The PDK used here is ASAP7 with modified .lib files: the timing, capacitance and power values were changed, while the .lef, .gds and wire RC files are unchanged. All results below are for the modified .lib, and differ from what the original PDK gives.

--- config.mk ---
export PLATFORM = asap7
export DESIGN_NAME = stall_ctrl_flat
export DESIGN_NICKNAME = d
export VERILOG_FILES = /design/src/rtl/stall_ctrl_if.sv /design/src/rtl/stall_ctrl.sv /design/src/flat_wrapper.sv
export SDC_FILE = /design/constraint.sdc
export NUM_CORES = 1
export LEC_CHECK = 0
export BC_NLDM_LIB_FILES = /design/modified/asap7sc7p5t_AO_RVT_FF_nldm_211120.lib /design/modified/asap7sc7p5t_INVBUF_RVT_FF_nldm_220122.lib /design/modified/asap7sc7p5t_OA_RVT_FF_nldm_211120.lib /design/modified/asap7sc7p5t_SIMPLE_RVT_FF_nldm_211120.lib /design/modified/asap7sc7p5t_SEQ_RVT_FF_nldm_220123.lib
export BUFFER_PORTS_ARGS = -buffer_cell BUFx2_ASAP7_75t_R
export CAP_MARGIN = 20
export CELL_PAD_IN_SITES_DETAIL_PLACEMENT = 1
export CELL_PAD_IN_SITES_GLOBAL_PLACEMENT = 1
export CORE_MARGIN = 1
export CORE_UTILIZATION = 44
export CORNER = BC
export CTS_CLUSTER_DIAMETER = 30
export DETAILED_ROUTE_END_ITERATION = 8
export HOLD_SLACK_MARGIN = 5.0
export PLACE_DENSITY = 0.88
export REMOVE_ABC_BUFFERS = 1
export SLEW_MARGIN = 20
export SYNTH_ARGS = -nofsm -noshare
export SYNTH_HDL_FRONTEND = slang
export SYNTH_SLANG_ARGS = --single-unit
--- constraint.sdc ---
# times in ps, capacitances in fF
create_clock -name clk -period 520 [get_ports clk]
set_clock_uncertainty 15 [all_clocks]
set_input_delay 104 -clock clk [delete_from_list [all_inputs] [get_ports clk]]
set_output_delay 104 -clock clk [all_outputs]
set_load 3 [all_outputs]
--- src/rtl/stall_ctrl_if.sv ---
// Hazard-control signals exchanged between the pipeline datapath (master)
// and the stall controller (slave).
interface stall_ctrl_if;
    // Decode-stage sources and their use deadlines
    logic [4:0]  rs_D;
    logic [4:0]  rt_D;
    logic [1:0]  tuse_rs;
    logic [1:0]  tuse_rt;
    // Producers in E and M
    logic [4:0]  a3_E;
    logic [4:0]  a3_M;
    logic [1:0]  tnew_E;
    logic [1:0]  tnew_M;
    // Multiply/divide unit requests
    logic        md_start_E;
    logic        md_div_E;
    logic        md_use_D;
    // Pipeline controls and status
    logic        pc_en;
    logic        if2id_en;
    logic        id2ex_clr;
    logic        md_busy;
    logic [3:0]  md_cnt;
    logic [31:0] stall_cnt;

    modport master (
        output rs_D, rt_D, tuse_rs, tuse_rt,
        output a3_E, a3_M, tnew_E, tnew_M,
        output md_start_E, md_div_E, md_use_D,
        input  pc_en, if2id_en, id2ex_clr, md_busy, md_cnt, stall_cnt
    );

    modport slave (
        input  rs_D, rt_D, tuse_rs, tuse_rt,
        input  a3_E, a3_M, tnew_E, tnew_M,
        input  md_start_E, md_div_E, md_use_D,
        output pc_en, if2id_en, id2ex_clr, md_busy, md_cnt, stall_cnt
    );
endinterface

--- src/rtl/stall_ctrl.sv ---
// Pipeline stall controller: Tuse/Tnew data-hazard detection, multiply/divide
// busy tracking and a free-running stall-cycle counter.
module stall_ctrl #(
    parameter int unsigned MULT_CYC = 5,
    parameter int unsigned DIV_CYC  = 10
) (
    input  logic        clk,
    input  logic        reset,
    stall_ctrl_if.slave bus
);

    typedef enum logic {
        IDLE = 1'b0,
        BUSY = 1'b1
    } state_t;

    localparam logic [3:0] MULT_LOAD = 4'(MULT_CYC);
    localparam logic [3:0] DIV_LOAD  = 4'(DIV_CYC);

    state_t      state_q, state_d;
    logic [3:0]  md_cnt_q, md_cnt_d;
    logic [31:0] stall_cnt_q, stall_cnt_d;

    logic stall_rs;
    logic stall_rt;
    logic md_stall;
    logic stall;

    // A source stalls when a younger-than-needed result targets it; r0 never stalls.
    function automatic logic src_hazard(
        input logic [4:0] src,
        input logic [1:0] tuse,
        input logic [4:0] a3_e,
        input logic [1:0] tnew_e,
        input logic [4:0] a3_m,
        input logic [1:0] tnew_m
    );
        logic hit_e;
        logic hit_m;
        hit_e = (src == a3_e) && (tnew_e > tuse);
        hit_m = (src == a3_m) && (tnew_m > tuse);
        return (src != 5'd0) && (hit_e || hit_m);
    endfunction

    assign stall_rs = src_hazard(bus.rs_D, bus.tuse_rs, bus.a3_E, bus.tnew_E,
                                 bus.a3_M, bus.tnew_M);
    assign stall_rt = src_hazard(bus.rt_D, bus.tuse_rt, bus.a3_E, bus.tnew_E,
                                 bus.a3_M, bus.tnew_M);

    // md_start_E counts as busy so D cannot slip past an op that is just launching.
    assign md_stall = bus.md_use_D && ((state_q == BUSY) || bus.md_start_E);
    assign stall    = stall_rs || stall_rt || md_stall;

    always_comb begin
        state_d     = state_q;
        md_cnt_d    = md_cnt_q;
        stall_cnt_d = stall ? (stall_cnt_q + 32'd1) : stall_cnt_q;
        unique case (state_q)
            IDLE: begin
                if (bus.md_start_E) begin
                    state_d  = BUSY;
                    md_cnt_d = bus.md_div_E ? DIV_LOAD : MULT_LOAD;
                end else begin
                    md_cnt_d = 4'd0;
                end
            end
            BUSY: begin
                // A new start while busy is ignored; the count simply runs out.
                if (md_cnt_q <= 4'd1) begin
                    state_d  = IDLE;
                    md_cnt_d = 4'd0;
                end else begin
                    md_cnt_d = md_cnt_q - 4'd1;
                end
            end
        endcase
    end

    always_ff @(posedge clk) begin
        if (reset) begin
            state_q     <= IDLE;
            md_cnt_q    <= 4'd0;
            stall_cnt_q <= 32'd0;
        end else begin
            state_q     <= state_d;
            md_cnt_q    <= md_cnt_d;
            stall_cnt_q <= stall_cnt_d;
        end
    end

    assign bus.pc_en     = !stall;
    assign bus.if2id_en  = !stall;
    assign bus.id2ex_clr = stall;
    assign bus.md_busy   = (state_q == BUSY);
    assign bus.md_cnt    = md_cnt_q;
    assign bus.stall_cnt = stall_cnt_q;

endmodule

--- src/flat_wrapper.sv ---
// flat-port wrapper written by rule: the top's interface ports become plain ports
module stall_ctrl_flat 
#(
    parameter int unsigned MULT_CYC = 5,
    parameter int unsigned DIV_CYC  = 10
)
  (clk, reset, bus_rs_D, bus_rt_D, bus_tuse_rs, bus_tuse_rt, bus_a3_E, bus_a3_M, bus_tnew_E, bus_tnew_M, bus_md_start_E, bus_md_div_E, bus_md_use_D, bus_pc_en, bus_if2id_en, bus_id2ex_clr, bus_md_busy, bus_md_cnt, bus_stall_cnt);
  stall_ctrl_if bus_i ();
  input  logic clk;
  input  logic reset;
  input wire logic [$bits(bus_i.rs_D)-1:0] bus_rs_D;
  input wire logic [$bits(bus_i.rt_D)-1:0] bus_rt_D;
  input wire logic [$bits(bus_i.tuse_rs)-1:0] bus_tuse_rs;
  input wire logic [$bits(bus_i.tuse_rt)-1:0] bus_tuse_rt;
  input wire logic [$bits(bus_i.a3_E)-1:0] bus_a3_E;
  input wire logic [$bits(bus_i.a3_M)-1:0] bus_a3_M;
  input wire logic [$bits(bus_i.tnew_E)-1:0] bus_tnew_E;
  input wire logic [$bits(bus_i.tnew_M)-1:0] bus_tnew_M;
  input wire logic [$bits(bus_i.md_start_E)-1:0] bus_md_start_E;
  input wire logic [$bits(bus_i.md_div_E)-1:0] bus_md_div_E;
  input wire logic [$bits(bus_i.md_use_D)-1:0] bus_md_use_D;
  output wire logic [$bits(bus_i.pc_en)-1:0] bus_pc_en;
  output wire logic [$bits(bus_i.if2id_en)-1:0] bus_if2id_en;
  output wire logic [$bits(bus_i.id2ex_clr)-1:0] bus_id2ex_clr;
  output wire logic [$bits(bus_i.md_busy)-1:0] bus_md_busy;
  output wire logic [$bits(bus_i.md_cnt)-1:0] bus_md_cnt;
  output wire logic [$bits(bus_i.stall_cnt)-1:0] bus_stall_cnt;
  assign bus_i.rs_D = bus_rs_D;
  assign bus_i.rt_D = bus_rt_D;
  assign bus_i.tuse_rs = bus_tuse_rs;
  assign bus_i.tuse_rt = bus_tuse_rt;
  assign bus_i.a3_E = bus_a3_E;
  assign bus_i.a3_M = bus_a3_M;
  assign bus_i.tnew_E = bus_tnew_E;
  assign bus_i.tnew_M = bus_tnew_M;
  assign bus_i.md_start_E = bus_md_start_E;
  assign bus_i.md_div_E = bus_md_div_E;
  assign bus_i.md_use_D = bus_md_use_D;
  assign bus_pc_en = bus_i.pc_en;
  assign bus_if2id_en = bus_i.if2id_en;
  assign bus_id2ex_clr = bus_i.id2ex_clr;
  assign bus_md_busy = bus_i.md_busy;
  assign bus_md_cnt = bus_i.md_cnt;
  assign bus_stall_cnt = bus_i.stall_cnt;
  stall_ctrl #(.MULT_CYC(MULT_CYC), .DIV_CYC(DIV_CYC)) u_core (.clk(clk), .reset(reset), .bus(bus_i));
endmodule
--- asap7_excerpts/config.mk ---
# Excerpt of asap7/config.mk
# The design's config.mk overrides what is set with ?=.
export DONT_USE_CELLS          = *x1p*_ASAP7* *xp*_ASAP7*
export DONT_USE_CELLS          += SDF* ICG*
export IO_PLACER_H             ?= M4
export IO_PLACER_V             ?= M5
export PLACE_DENSITY ?= 0.60
export MIN_ROUTING_LAYER       ?= M2
export MIN_CLK_ROUTING_LAYER   ?= M4
export MAX_ROUTING_LAYER       ?= M7
--- asap7_excerpts/tech.lef ---
# Excerpt of asap7/lef/asap7_tech_1x_201209.lef
LAYER M1
  TYPE ROUTING ;
  DIRECTION VERTICAL ;
  PITCH 0.036 ;
  WIDTH 0.018 ;
END M1
LAYER M2
  TYPE ROUTING ;
  DIRECTION HORIZONTAL ;
  WIDTH 0.018 ;
  PITCH 0.045 0.036 ;
END M2
LAYER M3
  TYPE ROUTING ;
  DIRECTION VERTICAL ;
  PITCH 0.036 ;
  WIDTH 0.018 ;
END M3
LAYER M4
  TYPE ROUTING ;
  DIRECTION HORIZONTAL ;
  PITCH 0.048 ;
  WIDTH 0.024 ;
END M4
LAYER M5
  TYPE ROUTING ;
  DIRECTION VERTICAL ;
  PITCH 0.048 ;
  WIDTH 0.024 ;
END M5
LAYER M6
  TYPE ROUTING ;
  DIRECTION HORIZONTAL ;
  PITCH 0.064 ;
  WIDTH 0.032 ;
END M6
LAYER M7
  TYPE ROUTING ;
  DIRECTION VERTICAL ;
  PITCH 0.064 ;
  WIDTH 0.032 ;
  TYPE ROUTING ;
  DIRECTION VERTICAL ;
END M7
# Excerpt of asap7/lef/asap7sc7p5t_28_R_1x_220121a.lef
SITE asap7sc7p5t
  CLASS CORE ;
  SIZE 0.054 BY 0.270 ;
END asap7sc7p5t
--- asap7_excerpts/setRC.tcl ---
# Excerpt of asap7/setRC.tcl
# Resistance in kohm and capacitance in fF, per um of wire. Final timing uses extracted values instead.
set_layer_rc -layer M2 -resistance 4.62311E-02 -capacitance 1.84542E-01
set_layer_rc -layer M3 -resistance 3.63251E-02 -capacitance 1.53955E-01
set_layer_rc -layer M4 -resistance 2.03083E-02 -capacitance 1.89434E-01
set_layer_rc -layer M5 -resistance 1.93005E-02 -capacitance 1.71593E-01
set_layer_rc -layer M6 -resistance 1.18619E-02 -capacitance 1.76146E-01
set_layer_rc -layer M7 -resistance 1.25311E-02 -capacitance 1.47030E-01
set_wire_rc -signal -resistance 3.23151E-02 -capacitance 1.73323E-01
set_wire_rc -clock -resistance 5.13971E-02 -capacitance 1.44549E-01
--- asap7_excerpts/modified/cells.lib ---
/* Modified .lib (not the original ASAP7 values) */
/* Excerpt of the modified library that the flow read. Cells: for some kinds of gate, the type with
   the most instances after synthesis (run 1). It also covers part of the worst setup path after
   synthesis (run 1). Delay tables are given for some arcs of that path, cut to the rows and columns
   near its slews and loads. Where several tables fit an arc's edges, the slowest sets its delay;
   tables that set no delay on this path are left out. Further tables are examples, with their first
   few index points only. Units and nominal conditions, the same in each file, are given once. Other
   cells, attributes and tables are omitted. */
/* /design/modified/asap7sc7p5t_AO_RVT_FF_nldm_211120.lib (modified) */
library (asap7sc7p5t_AO_RVT_FF_nldm_211120) {
  delay_model : table_lookup;
  capacitive_load_unit (1,ff);
  leakage_power_unit : "1pW";
  time_unit : "1ps";
  voltage_unit : "1V";
  nom_voltage : 0.77;
  lu_table_template (delay_template_7x7_x1) {
    variable_1 : input_net_transition;
    variable_2 : total_output_net_capacitance;
  }
  cell (AO21x1_ASAP7_75t_R) {
    area : 0.08748;
    leakage_power () {
      value : 72.1733;
    }
    pin (Y) {
      direction : output;
      function : "(A1 * A2) + (B)";
    }
    pin (A1) {
      direction : input;
      capacitance : 0.601408;
      rise_capacitance : 0.601408;
      fall_capacitance : 0.593249;
    }
    pin (A2) {
      direction : input;
      capacitance : 0.615148;
      rise_capacitance : 0.615148;
      fall_capacitance : 0.614981;
    }
    pin (B) {
      direction : input;
      capacitance : 0.615429;
      rise_capacitance : 0.608013;
      fall_capacitance : 0.615429;
    }
  }
  cell (AOI221x1_ASAP7_75t_R) {
    area : 0.20412;
    pin (Y) {
      direction : output;
      function : "(!A1 * !B1 * !C) + (!A1 * !B2 * !C) + (!A2 * !B1 * !C) + (!A2 * !B2 * !C)";
      timing () {
        related_pin : "A1";
        timing_sense : negative_unate;
        timing_type : combinational;
        when : "(A2 * !B1 * !B2 * !C)";
        cell_fall (delay_template_7x7_x1) {
          index_1 ("5, 10");
          index_2 ("0.72, 1.44, 2.88, 5.76");
          values ( \
            "7.51968, 9.38256, 12.9682, 19.9762", \
            "8.31906, 10.1881, 13.7663, 20.8159" \
          );
        }
      }
    }
    pin (A1) {
      direction : input;
      capacitance : 0.946393;
      rise_capacitance : 0.929844;
      fall_capacitance : 0.946393;
    }
    pin (A2) {
      direction : input;
      capacitance : 0.901818;
      rise_capacitance : 0.892137;
      fall_capacitance : 0.901818;
    }
    pin (B1) {
      direction : input;
      capacitance : 0.948716;
      rise_capacitance : 0.933595;
      fall_capacitance : 0.948716;
    }
    pin (B2) {
      direction : input;
      capacitance : 0.909082;
      rise_capacitance : 0.90011;
      fall_capacitance : 0.909082;
    }
    pin (C) {
      direction : input;
      capacitance : 0.924741;
      rise_capacitance : 0.924741;
      fall_capacitance : 0.923601;
    }
  }
}
/* /design/modified/asap7sc7p5t_INVBUF_RVT_FF_nldm_220122.lib (modified) */
library (asap7sc7p5t_INVBUF_RVT_FF_nldm_211120) {
  lu_table_template (delay_template_7x7_x1) {
    variable_1 : input_net_transition;
    variable_2 : total_output_net_capacitance;
  }
  cell (BUFx2_ASAP7_75t_R) {
    area : 0.0729;
    leakage_power () {
      value : 62.6246;
    }
    pin (Y) {
      direction : output;
      function : "A";
      timing () {
        related_pin : "A";
        timing_sense : positive_unate;
        timing_type : combinational;
        cell_fall (delay_template_7x7_x1) {
          index_1 ("10, 20, 40");
          index_2 ("1.44, 2.88, 5.76");
          values ( \
            "10.3728, 11.8991, 14.5116", \
            "12.5294, 14.0618, 16.6761", \
            "15.81, 17.4317, 20.1352" \
          );
        }
      }
    }
    pin (A) {
      direction : input;
      capacitance : 0.605894;
      rise_capacitance : 0.605894;
      fall_capacitance : 0.605541;
    }
  }
  cell (BUFx3_ASAP7_75t_R) {
    area : 0.08748;
    pin (Y) {
      direction : output;
      function : "A";
      timing () {
        related_pin : "A";
        timing_sense : positive_unate;
        timing_type : combinational;
        cell_fall (delay_template_7x7_x1) {
          index_1 ("5, 10, 20");
          index_2 ("5.76, 11.52, 23.04");
          values ( \
            "11.3864, 14.6969, 20.9594", \
            "12.4962, 15.8079, 22.0799", \
            "14.6252, 17.9458, 24.2128" \
          );
        }
      }
    }
    pin (A) {
      direction : input;
      capacitance : 0.728189;
      rise_capacitance : 0.728034;
      fall_capacitance : 0.728189;
    }
  }
  cell (BUFx4f_ASAP7_75t_R) {
    area : 0.11664;
    pin (Y) {
      direction : output;
      function : "A";
      timing () {
        related_pin : "A";
        timing_sense : positive_unate;
        timing_type : combinational;
        cell_fall (delay_template_7x7_x1) {
          index_1 ("10, 20");
          index_2 ("5.76, 11.52, 23.04, 46.08");
          values ( \
            "11.5215, 14.1211, 18.9333, 28.2912", \
            "13.6029, 16.2129, 20.9969, 30.378" \
          );
        }
      }
    }
    pin (A) {
      direction : input;
      capacitance : 1.14445;
      rise_capacitance : 1.14445;
      fall_capacitance : 1.14386;
    }
  }
  cell (INVx1_ASAP7_75t_R) {
    area : 0.04374;
    leakage_power () {
      value : 15.0035;
    }
    pin (Y) {
      direction : output;
      function : "!A";
      timing () {
        related_pin : "A";
        timing_sense : negative_unate;
        timing_type : combinational;
        cell_rise (delay_template_7x7_x1) {
          index_1 ("5, 10");
          index_2 ("0.72, 1.44");
          values ( \
            "3.4492, 4.76071", \
            "4.43076, 5.87751" \
          );
        }
      }
    }
    pin (A) {
      direction : input;
      capacitance : 0.587996;
      rise_capacitance : 0.587963;
      fall_capacitance : 0.587996;
    }
  }
}
/* /design/modified/asap7sc7p5t_OA_RVT_FF_nldm_211120.lib (modified) */
library (asap7sc7p5t_OA_RVT_FF_nldm_211120) {
  lu_table_template (delay_template_7x7_x1) {
    variable_1 : input_net_transition;
    variable_2 : total_output_net_capacitance;
  }
  power_lut_template (power_template_7x7_x1) {
    variable_1 : input_transition_time;
    variable_2 : total_output_net_capacitance;
  }
  cell (OA21x2_ASAP7_75t_R) {
    area : 0.10206;
    leakage_power () {
      value : 79.3233;
    }
    pin (Y) {
      direction : output;
      function : "(A1 * B) + (A2 * B)";
      timing () {
        related_pin : "A1";
        timing_sense : positive_unate;
        timing_type : combinational;
        cell_rise (delay_template_7x7_x1) {
          index_1 ("5, 10, 20");
          index_2 ("1.44, 2.88, 5.76");
          values ( \
            "12.6241, 14.6666, 18.1654", \
            "13.8037, 15.8467, 19.3427", \
            "16.0653, 18.0873, 21.5762" \
          );
        }
      }
      internal_power () {
        related_pin : "B";
        when : "(!A1 * A2)";
        rise_power (power_template_7x7_x1) {
          index_1 ("5, 10");
          index_2 ("1.44, 2.88");
          values ( \
            "0.26532, 0.277598", \
            "0.25811, 0.269574" \
          );
        }
      }
    }
    pin (A1) {
      direction : input;
      capacitance : 0.599806;
      rise_capacitance : 0.591816;
      fall_capacitance : 0.599806;
    }
    pin (A2) {
      direction : input;
      capacitance : 0.629035;
      rise_capacitance : 0.629035;
      fall_capacitance : 0.628968;
    }
    pin (B) {
      direction : input;
      capacitance : 0.617231;
      rise_capacitance : 0.617231;
      fall_capacitance : 0.610374;
    }
  }
}
/* /design/modified/asap7sc7p5t_SIMPLE_RVT_FF_nldm_211120.lib (modified) */
library (asap7sc7p5t_SIMPLE_RVT_FF_nldm_250407) {
  lu_table_template (delay_template_7x7) {
    variable_1 : input_net_transition;
    variable_2 : total_output_net_capacitance;
  }
  power_lut_template (power_template_7x7) {
    variable_1 : input_transition_time;
    variable_2 : total_output_net_capacitance;
  }
  cell (AND3x1_ASAP7_75t_R) {
    area : 0.08748;
    cell_leakage_power : 55.4548;
    leakage_power () {
      value : 55.4548;
    }
    pin (Y) {
      direction : output;
      function : "(A * B * C)";
      timing () {
        related_pin : "C";
        timing_sense : positive_unate;
        timing_type : combinational;
        cell_rise (delay_template_7x7) {
          index_1 ("5, 10");
          index_2 ("0.72, 1.44, 2.88");
          values ( \
            "17.4771, 20.1342, 24.6753", \
            "18.1601, 20.8124, 25.3561" \
          );
        }
      }
    }
    pin (A) {
      direction : input;
      capacitance : 0.555324;
      rise_capacitance : 0.554559;
      fall_capacitance : 0.555324;
    }
    pin (B) {
      direction : input;
      capacitance : 0.52058;
      rise_capacitance : 0.52058;
      fall_capacitance : 0.511085;
    }
    pin (C) {
      direction : input;
      capacitance : 0.548604;
      rise_capacitance : 0.548604;
      fall_capacitance : 0.538456;
    }
  }
  cell (NAND2x1_ASAP7_75t_R) {
    area : 0.08748;
    cell_leakage_power : 46.7346;
    leakage_power () {
      value : 46.7346;
    }
    pin (Y) {
      direction : output;
      function : "(!A) + (!B)";
      timing () {
        related_pin : "A";
        timing_sense : negative_unate;
        timing_type : combinational;
        cell_rise (delay_template_7x7) {
          index_1 ("5, 10, 20");
          index_2 ("0.72, 1.44, 2.88");
          values ( \
            "4.57541, 5.75675, 8.05309", \
            "5.54245, 6.73084, 9.04281", \
            "7.25364, 8.66763, 11.0708" \
          );
        }
      }
    }
    pin (A) {
      direction : input;
      capacitance : 1.28399;
      rise_capacitance : 1.28399;
      fall_capacitance : 1.24392;
    }
    pin (B) {
      direction : input;
      capacitance : 1.28585;
      rise_capacitance : 1.28394;
      fall_capacitance : 1.28585;
    }
  }
  cell (NOR2x1_ASAP7_75t_R) {
    area : 0.08748;
    cell_leakage_power : 35.3221;
    leakage_power () {
      value : 35.3221;
    }
    pin (Y) {
      direction : output;
      function : "(!A * !B)";
      timing () {
        related_pin : "A";
        timing_sense : negative_unate;
        timing_type : combinational;
        cell_rise (delay_template_7x7) {
          index_1 ("5, 10");
          index_2 ("0.72, 1.44");
          values ( \
            "4.46188, 5.70414", \
            "5.26333, 6.54524" \
          );
        }
      }
    }
    pin (A) {
      direction : input;
      capacitance : 0.936918;
      rise_capacitance : 0.905365;
      fall_capacitance : 0.936918;
    }
    pin (B) {
      direction : input;
      capacitance : 0.949603;
      rise_capacitance : 0.949603;
      fall_capacitance : 0.947918;
    }
  }
  cell (OR3x1_ASAP7_75t_R) {
    area : 0.08748;
    cell_leakage_power : 58.2454;
    leakage_power () {
      value : 58.2454;
    }
    pin (Y) {
      direction : output;
      function : "(A) + (B) + (C)";
      timing () {
        related_pin : "A";
        timing_sense : positive_unate;
        timing_type : combinational;
        cell_rise (delay_template_7x7) {
          index_1 ("5, 10");
          index_2 ("0.72, 1.44, 2.88");
          values ( \
            "5.89146, 7.119, 9.41982", \
            "6.7214, 7.95049, 10.2557" \
          );
        }
      }
    }
    pin (A) {
      direction : input;
      capacitance : 0.68638;
      rise_capacitance : 0.68638;
      fall_capacitance : 0.68509;
    }
    pin (B) {
      direction : input;
      capacitance : 0.643846;
      rise_capacitance : 0.631533;
      fall_capacitance : 0.643846;
    }
    pin (C) {
      direction : input;
      capacitance : 0.678581;
      rise_capacitance : 0.664821;
      fall_capacitance : 0.678581;
    }
  }
  cell (XNOR2x2_ASAP7_75t_R) {
    area : 0.16038;
    cell_leakage_power : 143.559;
    leakage_power () {
      value : 143.559;
    }
    pin (Y) {
      direction : output;
      function : "(A * B) + (!A * !B)";
      timing () {
        related_pin : "A";
        timing_sense : non_unate;
        timing_type : combinational;
        cell_rise (delay_template_7x7) {
          index_1 ("5, 10, 20");
          index_2 ("1.44, 2.88");
          values ( \
            "13.0632, 14.4917", \
            "13.7911, 15.223", \
            "15.0651, 16.4952" \
          );
        }
      }
      internal_power () {
        related_pin : "B";
        rise_power (power_template_7x7) {
          index_1 ("5, 10, 20");
          index_2 ("1.44, 2.88");
          values ( \
            "0.999383, 1.01515", \
            "0.989836, 1.00466", \
            "0.984048, 0.999172" \
          );
        }
      }
    }
    pin (A) {
      direction : input;
      capacitance : 0.984838;
      rise_capacitance : 0.979005;
      fall_capacitance : 0.984838;
    }
    pin (B) {
      direction : input;
      capacitance : 0.923049;
      rise_capacitance : 0.923049;
      fall_capacitance : 0.835577;
    }
  }
}
/* /design/modified/asap7sc7p5t_SEQ_RVT_FF_nldm_220123.lib (modified) */
library (asap7sc7p5t_SEQ_RVT_FF_nldm_220123) {
  lu_table_template (delay_template_7x7) {
    variable_1 : input_net_transition;
    variable_2 : total_output_net_capacitance;
  }
  power_lut_template (passive_power_template_7x1) {
    variable_1 : input_transition_time;
  }
  cell (DFFHQNx1_ASAP7_75t_R) {
    area : 0.2916;
    leakage_power () {
      value : 66.3071;
    }
    pin (QN) {
      direction : output;
      function : "IQN";
      timing () {
        related_pin : "CLK";
        timing_sense : non_unate;
        timing_type : rising_edge;
        cell_rise (delay_template_7x7) {
          index_1 ("5, 10");
          index_2 ("0.72, 1.44");
          values ( \
            "30.3794, 33.3776", \
            "31.795, 34.7574" \
          );
        }
      }
    }
    pin (CLK) {
      direction : input;
      capacitance : 0.50635;
      rise_capacitance : 0.501926;
      fall_capacitance : 0.50635;
      internal_power () {
        when : "(!D * !QN)";
        fall_power (passive_power_template_7x1) {
          index_1 ("5, 10");
          values ( \
            "0.58395, 0.579237" \
          );
        }
      }
    }
    pin (D) {
      direction : input;
      capacitance : 0.602709;
      rise_capacitance : 0.602709;
      fall_capacitance : 0.600678;
    }
    ff (IQN,IQNN) {
      clocked_on : "CLK";
      next_state : "!D";
    }
  }
}
Results with the modified .lib:
Word-level counts from Yosys, hierarchy flattened
Index checks and enable logic that the tools add are counted.
{"block": "word_totals", "output_inout_bits": 40, "register_bits": 37, "in_bits": 33}
{"block": "op_classes", "mux": 7, "n_bitwise": 1, "n_eq_ne": 4, "add_sub_neg": 2, "reduce_logical": 15, "n_lt_le_gt_ge": 5}
{"cell": "32-bit by 1-bit adder with 32-bit output (second input constant)", "n": 1}
{"cell": "5-bit equality test", "n": 4}
{"cell": "4-bit 2-to-1 mux", "n": 3}
{"cell": "5-bit nonzero test", "n": 2}
{"cell": "2-bit greater-than comparator", "n": 4}
{"cell": "4-bit case mux with 2 select lines", "n": 1}
{"cell": "1-bit logical AND", "n": 7}
{"cell": "1-bit logical OR", "n": 5}
{"cell": "4-bit by 1-bit <= comparator with 1-bit output (second input constant)", "n": 1}
{"cell": "4-bit by 1-bit subtractor with 4-bit output (second input constant)", "n": 1}
{"cell": "1-bit 2-to-1 mux", "n": 2}
{"cell": "1-bit case mux with 2 select lines", "n": 1}
{"cell": "1-bit zero test", "n": 1}
{"cell": "1-bit inverter", "n": 1}

Depth between registers and ports, before layout
Gate-level depths: netlist (run 1).
{"block": "logic_depth", "word_depth": 7, "ltp_mapped": 9}

Worst setup path before layout (run 1)
OpenSTA, ideal clock, no wires.
{"block": "synth_timing", "path_kind": "input-to-output", "from": "in bus_a3_M[2]", "to": "out bus_pc_en", "arrival_time_ps": 213.7, "required_time_ps": 401.0, "path_buffers": 3, "path_slack_ps": 187.3, "cell_stages": 8, "cell_sequence": "XNOR2x2 AND3x1 AND4x1 AO21x1 AOI221x1 BUFx3 BUFx4f BUFx2"}
{"block": "synth_via", "elab_chain_cells": 7, "elab_cells_between_ends": 11}
{"element": "from (decl)", "line_no": "flat_wrapper.sv:16", "text": "input wire logic [$bits(bus_i.a3_M)-1:0] bus_a3_M;"}
{"element": "5-bit equality test", "line_no": "stall_ctrl.sv:41", "text": "hit_m = (src == a3_m) && (tnew_m > tuse);"}
{"element": "1-bit logical AND", "line_no": "stall_ctrl.sv:41"}
{"element": "1-bit logical OR", "line_no": "stall_ctrl.sv:42", "text": "return (src != 5'd0) && (hit_e || hit_m);"}
{"element": "1-bit logical AND", "line_no": "stall_ctrl.sv:42"}
{"element": "1-bit logical OR * (2 in a row)", "line_no": "stall_ctrl.sv:52", "text": "assign stall = stall_rs || stall_rt || md_stall;"}
{"element": "1-bit zero test *"}
{"element": "to (decl)", "line_no": "flat_wrapper.sv:22", "text": "output wire logic [$bits(bus_i.pc_en)-1:0] bus_pc_en;"}
Every way passes the cells marked *; elsewhere a longest branch is shown, timed or not.

Final worst setup path (run 1)
{"block": "layout_timing", "from": "in bus_rs_D[2]", "to": "out bus_id2ex_clr"}
{"block": "layout_via", "elab_chain_cells": 6, "elab_cells_between_ends": 9}
{"element": "from (decl)", "line_no": "flat_wrapper.sv:11", "text": "input wire logic [$bits(bus_i.rs_D)-1:0] bus_rs_D;"}
{"element": "5-bit equality test (on tied branches)", "line_no": "stall_ctrl.sv:40, stall_ctrl.sv:41"}
{"element": "1-bit logical AND (on tied branches)", "line_no": "stall_ctrl.sv:40, stall_ctrl.sv:41"}
{"element": "1-bit logical OR", "line_no": "stall_ctrl.sv:42"}
{"element": "1-bit logical AND *", "line_no": "stall_ctrl.sv:42"}
{"element": "1-bit logical OR * (2 in a row)", "line_no": "stall_ctrl.sv:52"}
{"element": "to (decl)", "line_no": "flat_wrapper.sv:24", "text": "output wire logic [$bits(bus_i.id2ex_clr)-1:0] bus_id2ex_clr;"}
Marks and branches as above.

Use of the excerpt's cells after synthesis (run 1)
{"cell_type": "INVx1", "n": 55, "total_area_um2": 2.406}
{"cell_type": "DFFHQNx1", "n": 37, "total_area_um2": 10.789}
{"cell_type": "OA21x2", "n": 28, "total_area_um2": 2.858}
{"cell_type": "AND3x1", "n": 25, "total_area_um2": 2.187}
{"cell_type": "OR3x1", "n": 22, "total_area_um2": 1.925}
{"cell_type": "XNOR2x2", "n": 20, "total_area_um2": 3.208}
{"cell_type": "AO21x1", "n": 13, "total_area_um2": 1.137}
{"cell_type": "NOR2x1", "n": 10, "total_area_um2": 0.875}
{"cell_type": "BUFx2", "n": 7, "total_area_um2": 0.510}
{"cell_type": "BUFx3", "n": 4, "total_area_um2": 0.350}
{"cell_type": "NAND2x1", "n": 4, "total_area_um2": 0.350}
{"cell_type": "AOI221x1", "n": 2, "total_area_um2": 0.408}
{"cell_type": "BUFx4f", "n": 1, "total_area_um2": 0.117}
{"cell_type": "other types (17)", "n": 60, "total_area_um2": 6.969}
{"cell_type": "all cells", "n": 288, "total_area_um2": 34.088}

Slew, load and delay along the worst setup path after synthesis (run 1)
OpenSTA, ideal clock, no wires.
{"block": "synth_path_start", "path_kind": "input-to-output", "input_arrival_ps": 104.0}
{"cell_type": "XNOR2x2", "arc": "A->Y", "edges": "fall->rise", "input_slew_ps": 0.0, "fanout": 1, "load_cap_fF": 0.55, "cell_delay_ps": 11.5, "out_arrival_ps": 115.5}
{"cell_type": "AND3x1", "arc": "C->Y", "edges": "rise->rise", "input_slew_ps": 4.0, "fanout": 1, "load_cap_fF": 0.54, "cell_delay_ps": 16.7, "out_arrival_ps": 132.1}
{"cell_type": "AND4x1", "arc": "D->Y", "edges": "rise->rise", "input_slew_ps": 8.2, "fanout": 1, "load_cap_fF": 0.61, "cell_delay_ps": 21.9, "out_arrival_ps": 154.0}
{"cell_type": "AO21x1", "arc": "B->Y", "edges": "rise->rise", "input_slew_ps": 9.9, "fanout": 1, "load_cap_fF": 0.93, "cell_delay_ps": 7.5, "out_arrival_ps": 161.5}
{"cell_type": "AOI221x1", "arc": "A1->Y", "edges": "rise->fall", "input_slew_ps": 5.4, "fanout": 3, "load_cap_fF": 1.92, "cell_delay_ps": 10.6, "out_arrival_ps": 172.1}
{"cell_type": "BUFx3", "arc": "A->Y", "edges": "fall->fall", "input_slew_ps": 17.2, "fanout": 10, "load_cap_fF": 7.04, "cell_delay_ps": 14.8, "out_arrival_ps": 186.9}
{"cell_type": "BUFx4f", "arc": "A->Y", "edges": "fall->fall", "input_slew_ps": 10.3, "fanout": 11, "load_cap_fF": 11.78, "cell_delay_ps": 14.3, "out_arrival_ps": 201.2}
{"cell_type": "BUFx2", "arc": "A->Y", "edges": "fall->fall", "input_slew_ps": 12.3, "fanout": 1, "load_cap_fF": 3.00, "cell_delay_ps": 12.5, "out_arrival_ps": 213.7}
{"block": "synth_path_end", "arrival_time_ps": 213.7, "required_time_ps": 401.0, "path_slack_ps": 187.3}

Results with the modified .lib:
==> results.md, run 1 <==
- Warnings, synthesis: 1
- Final core occ: 0.5461
- Design Power: 197.7 uW
- Total gr overflow: 0
- Root buf cell: BUFx2
- Post-CTS sizing: 0
- Clock latency on the worst-skew pair: 27 ps
- Area grow syn2layout: 21.09%
- P_leak: 0.01818 uW
- Die X: 10.80 um
- Standard-cell rows: 32
- # setup viols final: 0
- Detailed Place HPWL: 586.3 um
- Maxcap violations: 0
- Cells on worst reg2reg path: 7
- Critical path class: primary input to output pin
- Residual DRC count: 0
- Busiest metal layer after global routing: M2
- Cell Area, Synth: 34.09 um2
- Least-Margin Pin Slew: 95.44 ps
- Share of layout cells above drive strength 1: 0.4106
- Most frequent cells in the layout: BUFx2 (77), INVx1 (55), DFFHQNx1 (37), OA21x2 (28), AND3x1 (25)
- Post-route clock period utilization: 0.7074
- DRT iter0 DRCs: 49
- Startpoint Class: primary input
- R2r endpoint: u_core.bus.stall_cnt[12]
- Diodes inserted: 0
- Worst EP arrival: 249 ps
- R2R Path Start: u_core.bus.md_busy
- Vias in the first global route: 2,757
- Routed vias: 2,715
- XOR/XNOR share of the synthesized area: 0.1039
- Core area: 75.58 um2
- # IOs: 73
- # port buffers: 72
- Post-synthesis cell count: 288
- CTS tree: built
- Die height: 10.80 um
- Post-CTS Setup Bufs: 0
- Clock transition at the registers of the reported paths: 18 ps
- Pre-antenna DRT Iters: 3
- Worst VDD drop: 1137 uV
- Worst Path Max Fanout: 16
- Seq/Total Area, Yosys: 0.3165
- First-pass GRT wire length: 1218 um
- Synth Register Bits: 37
- Routed len/inst: 1.730 um
- Adder-Cell Fraction of Synth Area: 0
- M4 usage: 0.03137
- CP required: 401 ps
- Final worst slack: 152.2 ps
- Initial Util: 0.4510
- Placed instance area: 40.40 um2
- Final Hold Vio Count: 0
- Mean Syn Cell Area: 0.1184 um2
- M3 capacity usage during global routing: 0.1610
- Largest family of logic cells by synthesized area: simple AND/OR/NAND/NOR gates
- Final Max Slew Viols: 0
- Crit path launch: bus_rs_D[2]
- Die area: 116.7 um2
- Gr usage total: 0.08062
- Post-Route WL: 730 um
- Clock buffer depth: 2
- Cts hold-fix bufs: 0
- HP Class: flip-flop to flip-flop
- Post-route ant nets: 0
- Pin count of the biggest net entering global routing: 30
- Fill cells: 584
- Setup TNS: 0 ps
- GPL Wtd Cong: 0.5078
- Most common cell after layout, fill and taps aside: BUFx2
- Post-synthesis compound-gate area fraction: 0.2241
- Reg2Reg Setup Slack: 306 ps
- Final min period: 367.9 ps
- Power per cell area: 4791 nW/um2
- DR vias/cell: 6.434
- Finished Cell Area: 41.28 um2
- Crit path capture type: output pin
- H-tree depth: 2
- Clock Sinks: 37
- Clock buffers created by TritonCTS: 5
- Critical Path End: bus_id2ex_clr
- Nets@finish: 390
- Unrepaired setup endpoints after global routing: false
- Simple-gate portion of the synthesized area: 0.2562
- Netlist cell types: 30
- Fmax: 2.719 GHz
- Worst slack, placed: 153.3 ps
- Run status: complete, no violations
- Max transition margin: 0.7017
- M2 usage: 0.1689
[cells in the mapped netlist (all sizes together)]
cell type   n  area share
AO32        1      0.0034
OA211       4       0.014
XOR2        1      0.0047
AOI221      2       0.012
OAI21       7       0.024
AO21       13       0.033
INV        55       0.071
NAND2       4       0.010
AND5        2       0.012
AND3       25       0.064
AND4        3      0.0090
NOR3        1      0.0047
OR4         6       0.018
AO22        4       0.015
OR5         8       0.027
AO221       1      0.0043
XNOR2      21       0.099
DFFHQN     37        0.32
BUF        12       0.029
NOR2       10       0.026
OR2         8       0.021
AND2        2      0.0051
OA21       28       0.084
AOI21      10       0.034
OR3        23       0.059
[power breakdown]
group / internal, uW / total (uW) / leakage [uW] / switching [uW]
Combinational: 20.1 / 41.6 / 0.0150 / 21.5
Clock: 29.9 / 67.2 / 0.000468 / 37.3
Sequential: 87.2 / 89.0 / 0.00268 / 1.80
Total: 137 / 198 / 0.0182 / 60.6
[cells by family after synthesis]
group                  after synthesis
XOR/XNOR                            22
AO/OA/AOI/OAI                       70
buffers and inverters               67
flip-flops                          37
AND/OR/NAND/NOR                     92
[worst min-delay path by stage]
stage,cells after the start,slack [ps],to,startpoint
after floorplan,1,18,u_core.bus.stall_cnt[14],u_core.bus.stall_cnt[14]
after global placement,1,20,u_core.bus.stall_cnt[14],u_core.bus.stall_cnt[14]
after detailed placement,1,20,u_core.bus.stall_cnt[14],u_core.bus.stall_cnt[14]
after CTS,1,20,u_core.bus.stall_cnt[14],u_core.bus.stall_cnt[14]
after global routing,1,21,u_core.bus.stall_cnt[14],u_core.bus.stall_cnt[14]
final,1,20,u_core.bus.stall_cnt[14],u_core.bus.stall_cnt[14]
[flip-flops by register name, indices dropped and copies added (netlist names)]
| name | count |
|---|---|
| u_core.bus.md_busy | 1 |
| u_core.bus.stall_cnt | 32 |
| u_core.bus.md_cnt | 4 |
[worst max-delay path, stage by stage]
cell and delay (ps):
BUFx2 9, XNOR2x2 13, AND3x1 18, AND4x1 23, AO21x1 8, AOI221x1 40, INVx1 15, BUFx2 13
[per-layer routing]
layer  vias up  wire length, um
M1        1115                -
M2        1424              268
M3         134              352
M4          42               64
M5           0               45
M6           0                0
M7           -                0
[layout make-up]
cell class                 count  area [um2]  share of cell area
inverter                      55       2.406             0.05828
timing repair buffer          74       5.424              0.1314
clock inverter                 1      0.1021            0.002473
clock buffer                   7      0.7727             0.01872
sequential                    37       10.79              0.2614
tap                           64       1.866             0.04521
multi-input combinational    184       19.92              0.4825
[metrics by stage]
stage	std cells	hold WS, ps
global placement	414	19.72
detailed placement	414	20.25
CTS	422	20.16
global route	422	21.37
finish	422	20.38
floorplan	276	17.99
Power figures use the tool's default switching activity.
==> run 2, diff against run 1 <==
--- a/config.mk
+++ b/config.mk
@@ -5,6 +5,7 @@
 export SDC_FILE = /design/constraint.sdc
 export NUM_CORES = 1
 export LEC_CHECK = 0
+export ABC_AREA = 1
 export BC_NLDM_LIB_FILES = /design/modified/asap7sc7p5t_AO_RVT_FF_nldm_211120.lib /design/modified/asap7sc7p5t_INVBUF_RVT_FF_nldm_220122.lib /design/modified/asap7sc7p5t_OA_RVT_FF_nldm_211120.lib /design/modified/asap7sc7p5t_SIMPLE_RVT_FF_nldm_211120.lib /design/modified/asap7sc7p5t_SEQ_RVT_FF_nldm_220123.lib
 export BUFFER_PORTS_ARGS = -buffer_cell BUFx2_ASAP7_75t_R
 export CAP_MARGIN = 20
@@ -16,7 +17,7 @@
 export CTS_CLUSTER_DIAMETER = 30
 export DETAILED_ROUTE_END_ITERATION = 8
 export HOLD_SLACK_MARGIN = 5.0
-export PLACE_DENSITY = 0.88
+export PLACE_DENSITY = 0.83
 export REMOVE_ABC_BUFFERS = 1
 export SLEW_MARGIN = 20
 export SYNTH_ARGS = -nofsm -noshare
==> constraint.sdc (replaced) <==
# times in ps, capacitances in fF
create_clock -name clk -period 380 [get_ports clk]
set_clock_uncertainty 15 [all_clocks]
set_input_delay 76 -clock clk [delete_from_list [all_inputs] [get_ports clk]]
set_output_delay 76 -clock clk [all_outputs]
set_load 3 [all_outputs]
Results with the modified .lib:
==> run 2 against run 1 <==
  * Register-to-register slack got worse by 130 ps
  * Sequential share of layout area decreased by 6.9 points
  * Clock power increased by 42%
  * Combinational power increased by 77%
  * Cell count increased by 29%
  * Die area increased by 36%
  * Critical path type unchanged
  * Wire length increased by 28%
  * Largest cell class unchanged
  * Worst setup slack got worse by 56 ps
  * Critical endpoint is now bus_if2id_en
==> results.md, run 2 <==
- Run status: complete, no violations (unchanged)
- Setup TNS: 0 ps (unchanged)
- Root buf cell: BUFx2 (unchanged)
- Routed len/inst: 1.714 um (was 1.730 um)
- Die height: 12.58 um (was 10.80 um)
- Share of layout cells above drive strength 1: 0.2936 (was 0.4106)
- CTS tree: built (unchanged)
- Clock buffer depth: 2 (unchanged)
- Post-synthesis cell count: 405 (was 288)
- Clock buffers created by TritonCTS: 5 (unchanged)
- Final Max Slew Viols: 0 (unchanged)
- Worst Path Max Fanout: 17 (was 16)
- Synth Register Bits: 37 (unchanged)
- Design Power: 290.3 uW (was 197.7 uW)
- Area grow syn2layout: 13.94% (was 21.09%)
- Synth top cells by count: INVx1 (76), AOI21x1 (63), NOR2x1 (50) (was INVx1 (55), DFFHQNx1 (37), OA21x2 (28))
- Reg2Reg Setup Slack: 174 ps (was 306 ps)
- First-pass GRT wire length: 1551 um (was 1218 um)
- Least-Margin Pin Slew: 143.4 ps (was 95.44 ps)
- Clock transition at the registers of the reported paths: 18 ps (about the same)
- R2r endpoint: u_core.bus.stall_cnt[16] (was u_core.bus.stall_cnt[12])
- Die X: 12.58 um (was 10.80 um)
- Pin count of the biggest net entering global routing: 58 (was 30)
- Top cells by area, synth: DFFHQNx1 (22%), AOI21x1 (15%), XOR2x2 (13%) (was DFFHQNx1 (32%), XNOR2x2 (9.4%), OA21x2 (8.4%))
- # IOs: 73 (unchanged)
- Power per cell area: 5169 nW/um2 (was 4791 nW/um2)
- R2R Path Start: u_core.bus.md_busy (unchanged)
- Die area: 158.3 um2 (was 116.7 um2)
- Core area: 108.0 um2 (was 75.58 um2)
- Worst VDD drop: 1768 uV (was 1137 uV)
- Post-CTS Setup Bufs: 0 (unchanged)
- # port buffers: 72 (unchanged)
- Initial Util: 0.4561 (was 0.4510)
- Yosys top cell by area: DFFHQNx1 (unchanged)
- # setup viols final: 0 (unchanged)
- Hold EP: u_core.bus.md_cnt[3] (was u_core.bus.stall_cnt[14])
- Residual DRC count: 0 (unchanged)
- Final Hold Vio Count: 0 (unchanged)
- Routed vias: 3,364 (was 2,715)
- Cells on worst reg2reg path: 7 (unchanged)
- Synth top area share: 0.2189 (was 0.3165)
- Nets@finish: 502 (was 390)
- Post-route ant nets: 0 (unchanged)
- Unrepaired setup endpoints after global routing: false (unchanged)
- Non-filler cells, final: 546 (was 422)
- Pre-antenna DRT Iters: 2 (was 3)
- DR vias/cell: 6.161 (was 6.434)
- Fill cells: 793 (was 584)
- GPL Wtd Cong: 0.5053 (was 0.5078)
- Clock latency on the worst-skew pair: 27 ps (about the same)
- Worst EP arrival: 192 ps (was 249 ps)
- Final worst slack: 96.56 ps (was 152.2 ps)
- Register area: 10.79 um2 (unchanged)
- Cell Area, Synth: 49.28 um2 (was 34.09 um2)
- Worst Hold Path Cells: 3 (was 1)
- Min-delay src: u_core.bus.md_cnt[2] (was u_core.bus.stall_cnt[14])
- Max reg flops: 32 (unchanged)
- Maxcap violations: 0 (unchanged)
- DP Cell Count: 538 (was 414)
- Most frequent cells in the layout: INVx1 (77), BUFx2 (77), AOI21x1 (63), NOR2x1 (50) (was BUFx2 (77), INVx1 (55), DFFHQNx1 (37), OA21x2 (28), AND3x1 (25))
- Multi-input gate area: 33.40 um2 (was 19.92 um2)
- HP Class: flip-flop to flip-flop (unchanged)
- Post-CTS sizing: 0 (unchanged)
- Most common cell in the netlist: INVx1 (unchanged)
- Gr usage total: 0.07316 (was 0.08062)
- Mean Syn Cell Area: 0.1217 um2 (was 0.1184 um2)
- Post-route clock period utilization: 0.7459
- Crit path capture type: output pin (unchanged)
- Cts hold-fix bufs: 0 (unchanged)
- CP required: 289 ps (was 401 ps)
- Main synth FF type: DFFHQNx1 (unchanged)
- Diodes inserted: 0 (unchanged)
- H-tree depth: 2 (unchanged)
- Seq/Total Area, Yosys: 0.2189 (was 0.3165)
- FFs w/ async S/R, synth: 0 (unchanged)
- Startpoint Class: primary input (unchanged)
- Critical path class: primary input to output pin (unchanged)
- Clock Sinks: 37 (unchanged)
- Post-Route WL: 936 um (was 730 um)
- Final min period: 283.4 ps
- Vias in the first global route: 3,470 (was 2,757)
- Fmax: 3.528 GHz
- P_leak: 0.02442 uW (was 0.01818 uW)
- DRT iter0 DRCs: 36 (was 49)
- Max transition margin: 0.5519 (was 0.7017)
- Total gr overflow: 0 (unchanged)
- Detailed Place HPWL: 732 um (was 586.3 um)
- Netlist cell types: 26 (was 30)
- Final core occ: 0.5197 (was 0.5461)
- Worst slack, placed: 96.69 ps (was 153.3 ps)
- Standard-cell rows: 38 (was 32)
- Warnings, synthesis: 1 (unchanged)
run 2: changes by cell type in the layout (fill, tap and decap cells not counted), sizes merged, moves of 11 or more:
cell / before / now
AND3: 25 / 0
AO21: 13 / 2
AOI21: 10 / 63
INV: 56 / 78
NAND2: 4 / 41
NAND3: 0 / 38
NOR2: 10 / 51
OA21: 28 / 2
OR3: 23 / 5
XNOR2: 21 / 9
XOR2: 1 / 39
run 2: final cells by class:
class	count	area share
inverters	77	0.06024
clock buffers	7	0.01480
clock inverters	1	0.0007790
well taps	76	0.03947
flip-flops and latches	37	0.1922
multi-input cells	274	0.5949
repair buffers	74	0.09764
run 2: power breakdown:
group / switching, uW / internal, uW / total, uW / leakage (uW)
Clock: 52.2 / 43.4 / 95.6 / 0.000493
Combinational: 46.8 / 26.8 / 73.7 / 0.0212
Sequential: 2.04 / 119 / 121 / 0.00268
Total: 101 / 189 / 290 / 0.0244
run 2: per-stage QoR:
stage	instance area (um2)	hold WS, ps
6_report	56.15	21.97
3_5_place_dp	55.27	22.28
3_3_place_gp	55.27	22.18
4_1_cts	56.15	22.13
5_1_grt	56.15	23.88
2_1_floorplan	47.57	20.71
run 2: worst max-delay path by stage:
stage	to	slack, ps	depth (start not counted)	start
CTS	bus_if2id_en	96	11	bus_tuse_rt[1]
finish	bus_if2id_en	97	11	bus_tuse_rt[1]
detailed placement	bus_if2id_en	97	11	bus_tuse_rt[1]
global placement	bus_pc_en	99	11	bus_tuse_rt[1]
floorplan	bus_if2id_en	-42	7	bus_rs_D[1]
global route	bus_pc_en	90	11	bus_tuse_rt[1]
run 2: kinds of logic after synthesis:
| logic type | share of synthesized area |
|---|---|
| flip-flops | 0.2189 |
| AND/OR/NAND/NOR | 0.3459 |
| buffers and inverters | 0.1033 |
| AO/OA/AOI/OAI | 0.1757 |
| XOR/XNOR | 0.1562 |
run 2: layer usage:
layer,share of wire,global-route usage,wire length (um),vias up
M2,0.42,0.1604,392,1817
M1,-,-,-,1390
M4,0.054,0.02170,51,40
M6,0,0,0,0
M5,0.036,0.02265,34,0
M7,0,0,0,-
M3,0.49,0.1503,458,117
run 2: critical path, cell delays in order:
cell and delay (ps):
BUFx2 8, INVx1 7, OR2x2 11, NAND2x1 5, NOR2x1 6, NAND2x1 6, AOI21x1 6, NOR2x2 25
NAND2x2 17, INVx1 8, BUFx2 12
==> run 3, diff against run 2 <==
--- a/config.mk
+++ b/config.mk
@@ -12,12 +12,12 @@
 export CELL_PAD_IN_SITES_DETAIL_PLACEMENT = 1
 export CELL_PAD_IN_SITES_GLOBAL_PLACEMENT = 1
 export CORE_MARGIN = 1
-export CORE_UTILIZATION = 44
+export CORE_UTILIZATION = 40
 export CORNER = BC
 export CTS_CLUSTER_DIAMETER = 30
 export DETAILED_ROUTE_END_ITERATION = 8
 export HOLD_SLACK_MARGIN = 5.0
-export PLACE_DENSITY = 0.83
+export PLACE_DENSITY = 0.8
 export REMOVE_ABC_BUFFERS = 1
 export SLEW_MARGIN = 20
 export SYNTH_ARGS = -nofsm -noshare
==> constraint.sdc (replaced) <==
# times in ps, capacitances in fF
create_clock -name clk -period 230 [get_ports clk]
set_clock_uncertainty 15 [all_clocks]
set_input_delay 46 -clock clk [delete_from_list [all_inputs] [get_ports clk]]
set_output_delay 46 -clock clk [all_outputs]
set_load 3 [all_outputs]
Results with the modified .lib:
==> run 3 against run 2 <==
  * Worst setup slack got worse by 63 ps
  * Wire length increased by 3.8%
  * Global-route usage decreased by 0.29 points
  * Highest routed layer unchanged
==> results.md, run 3 (same netlist as run 2, synthesis figures left out) <==
- Run status: complete, no violations (unchanged)
- Max reg flops: 32 (unchanged)
- WL M3: 466 um (was 458 um)
- Initial Util: 0.4122 (was 0.4561)
- Setup TNS: 0 ps (unchanged)
- R2r endpoint: u_core.bus.stall_cnt[3] (was u_core.bus.stall_cnt[16])
- Post-route ant nets: 0 (unchanged)
- CP required: 169 ps (was 289 ps)
- Worst Path Max Fanout: 9 (was 17)
- Gr usage total: 0.07026 (was 0.07316)
- Nets@finish: 505 (was 502)
- HP Class: primary input to flip-flop (was flip-flop to flip-flop)
- Vias in the first global route: 3,447 (was 3,470)
- Max stage delay on crit path: 11 ps (was 25 ps)
- Area grow syn2layout: 15.27% (was 13.94%)
- Non-filler cells, final: 553 (was 546)
- P_leak: 0.02480 uW (was 0.02442 uW)
- Critical path class: primary input to output pin (unchanged)
- Clock buffers created by TritonCTS: 5 (unchanged)
- Core area: 119.6 um2 (was 108.0 um2)
- Die area: 171.6 um2 (was 158.3 um2)
- CP Cell Sequence: BUFx2 -> INVx1 -> OR2x2 -> NAND2x1 -> NOR2x1 -> NAND2x1 -> AOI21x1 -> NOR2x2 -> NAND2x2 -> INVx1 -> BUFx2 (unchanged)
- Combinational share of power: 0.246 (was 0.254)
- Final min period: 196.7 ps
- # IOs: 73 (unchanged)
- Psw: 166.5 uW (was 101.1 uW)
- Power per cell area: 8916 nW/um2 (was 5169 nW/um2)
- Post-CTS sizing: 0 (unchanged)
- Least-Margin Pin Slew: 154.0 ps (was 143.4 ps)
- Routed wl M4: 82 um (was 51 um)
- Post-CTS Setup Bufs: 0 (unchanged)
- Unrepaired setup endpoints after global routing: false (unchanged)
- Worst VDD drop: 3142 uV (was 1768 uV)
- Post-Route WL: 972 um (was 936 um)
- Switching share of power: 0.3287 (was 0.3484)
- Total gr overflow: 0 (unchanged)
- Clock Sinks: 37 (unchanged)
- Sequential share of power: 0.397 (was 0.417)
- Die X: 13.10 um (was 12.58 um)
- Final Max Slew Viols: 0 (unchanged)
- Pre-antenna DRT Iters: 2 (unchanged)
- Detailed Place HPWL: 774.6 um (was 732 um)
- H-tree depth: 2 (unchanged)
- Die height: 13.10 um (was 12.58 um)
- Crit path capture type: output pin (unchanged)
- Residual DRC count: 0 (unchanged)
- Final Hold Vio Count: 0 (unchanged)
- Clk pwr share: 0.357 (was 0.329)
- CTS tree: built (unchanged)
- DRT iter0 DRCs: 34 (was 36)
- Routed M2 length: 402 um (was 392 um)
- Pin count of the biggest net entering global routing: 58 (unchanged)
- Hold EP: u_core.bus.md_cnt[3] (unchanged)
- Diodes inserted: 0 (unchanged)
- # port buffers: 72 (unchanged)
- GPL Wtd Cong: 0.5122 (was 0.5053)
- Fmax: 5.083 GHz
- Post-route clock period utilization: 0.8553
- Reg2Reg Setup Slack: 65 ps (was 174 ps)
- Min-delay src: bus_md_div_E (was u_core.bus.md_cnt[2])
- Root buf cell: BUFx4 (was BUFx2)
- Clock buffer depth: 2 (unchanged)
- Cts hold-fix bufs: 0 (unchanged)
- DR vias/cell: 6.163 (was 6.161)
- Routed len/inst: 1.758 um (was 1.714 um)
- Most common cell after layout, fill and taps aside: INVx1
- Clock transition at the registers of the reported paths: 11 ps (was 18 ps)
- Internal power: 340.0 uW (was 189.1 uW)
- Final core occ: 0.4751 (was 0.5197)
- Clock latency on the worst-skew pair: 29 ps (was 27 ps)
- Routed vias: 3,408 (was 3,364)
- Share of layout cells above drive strength 1: 0.3002 (was 0.2936)
- Standard-cell rows: 40 (was 38)
- DP Cell Count: 545 (was 538)
- Crit path launch: bus_tuse_rt[1] (unchanged)
- Worst Hold Path Cells: 3 (unchanged)
- R2R Path Start: u_core.bus.md_busy (unchanged)
- Worst EP arrival: 136 ps (was 192 ps)
- Slowest cell on crit path: BUFx2 (was NOR2x2)
- Max transition margin: 0.5186 (was 0.5519)
- Most frequent cells in the layout: INVx1 (76), BUFx2 (72), AOI21x1 (63), NOR2x1 (50) (was INVx1 (77), BUFx2 (77), AOI21x1 (63), NOR2x1 (50))
- First-pass GRT wire length: 1579 um (was 1551 um)
- Startpoint Class: primary input (unchanged)
- # setup viols final: 0 (unchanged)
- Cells on worst reg2reg path: 7 (unchanged)
- Maxcap violations: 0 (unchanged)
[run 3: changes by cell type in the layout (fill, tap and decap cells not counted)]
cell and delta:
INVx1 -1, BUFx6f +1, BUFx4 +5, BUFx8 +2, BUFx3 +2, BUFx2 -5, BUFx12 -1
[run 3: how the worst max path moves through the flow]
stage              endpoint  slack [ps]  depth (start not counted)
6_report          bus_pc_en          33                         11
5_1_grt           bus_pc_en          28                         11
4_1_cts        bus_if2id_en          33                         11
3_5_place_dp   bus_if2id_en          33                         12
3_3_place_gp      bus_pc_en          35                         12
2_1_floorplan  bus_if2id_en        -132                          7
[run 3: power by group through the flow]
stage          registers, uW  logic [uW]  clock network, uW
2_1_floorplan            207        86.5                  0
3_3_place_gp             207         124                  0
3_5_place_dp             207         125                  0
4_1_cts                  201         126                185
5_1_grt                  201         131                191
6_report                 201         125                181
[run 3: area by class of cell]
type	count	area (um2)
clock buffers	8	1.094
well taps	80	2.333
inverters	77	3.383
multi-input cells	274	33.40
fillers	822	62.75
flip-flops and latches	37	10.79
repair buffers	77	5.803
[run 3: routing by layer]
| layer | part of all wire | up-vias | global-route usage |
|---|---|---|---|
| M7 | 0 | - | 0 |
| M2 | 0.41 | 1858 | 0.1593 |
| M5 | 0.021 | 0 | 0.01345 |
| M4 | 0.084 | 31 | 0.02393 |
| M1 | - | 1396 | - |
| M6 | 0 | 0 | 0 |
| M3 | 0.48 | 123 | 0.1447 |
[run 3: worst max-delay path: cells and delay by family]
kind	cells	cell delay (ps)
AO/OA/AOI/OAI	1	6
AND/OR/NAND/NOR	6	46
buffers and inverters	4	35
[run 3: per-stage QoR]
step / power, uW / hold WS (ps) / instance area [um2] / worst slack (ps)
6_report: 506.4 / 12.44 / 56.80 / 33.28
5_1_grt: 523.0 / 11.40 / 56.80 / 28.32
4_1_cts: 511.6 / 11.74 / 56.80 / 32.72
3_5_place_dp: 332.6 / 22.53 / 55.71 / 33.04
3_3_place_gp: 331.3 / 22.16 / 55.71 / 35.18
2_1_floorplan: 293.3 / 20.71 / 47.57 / -131.8
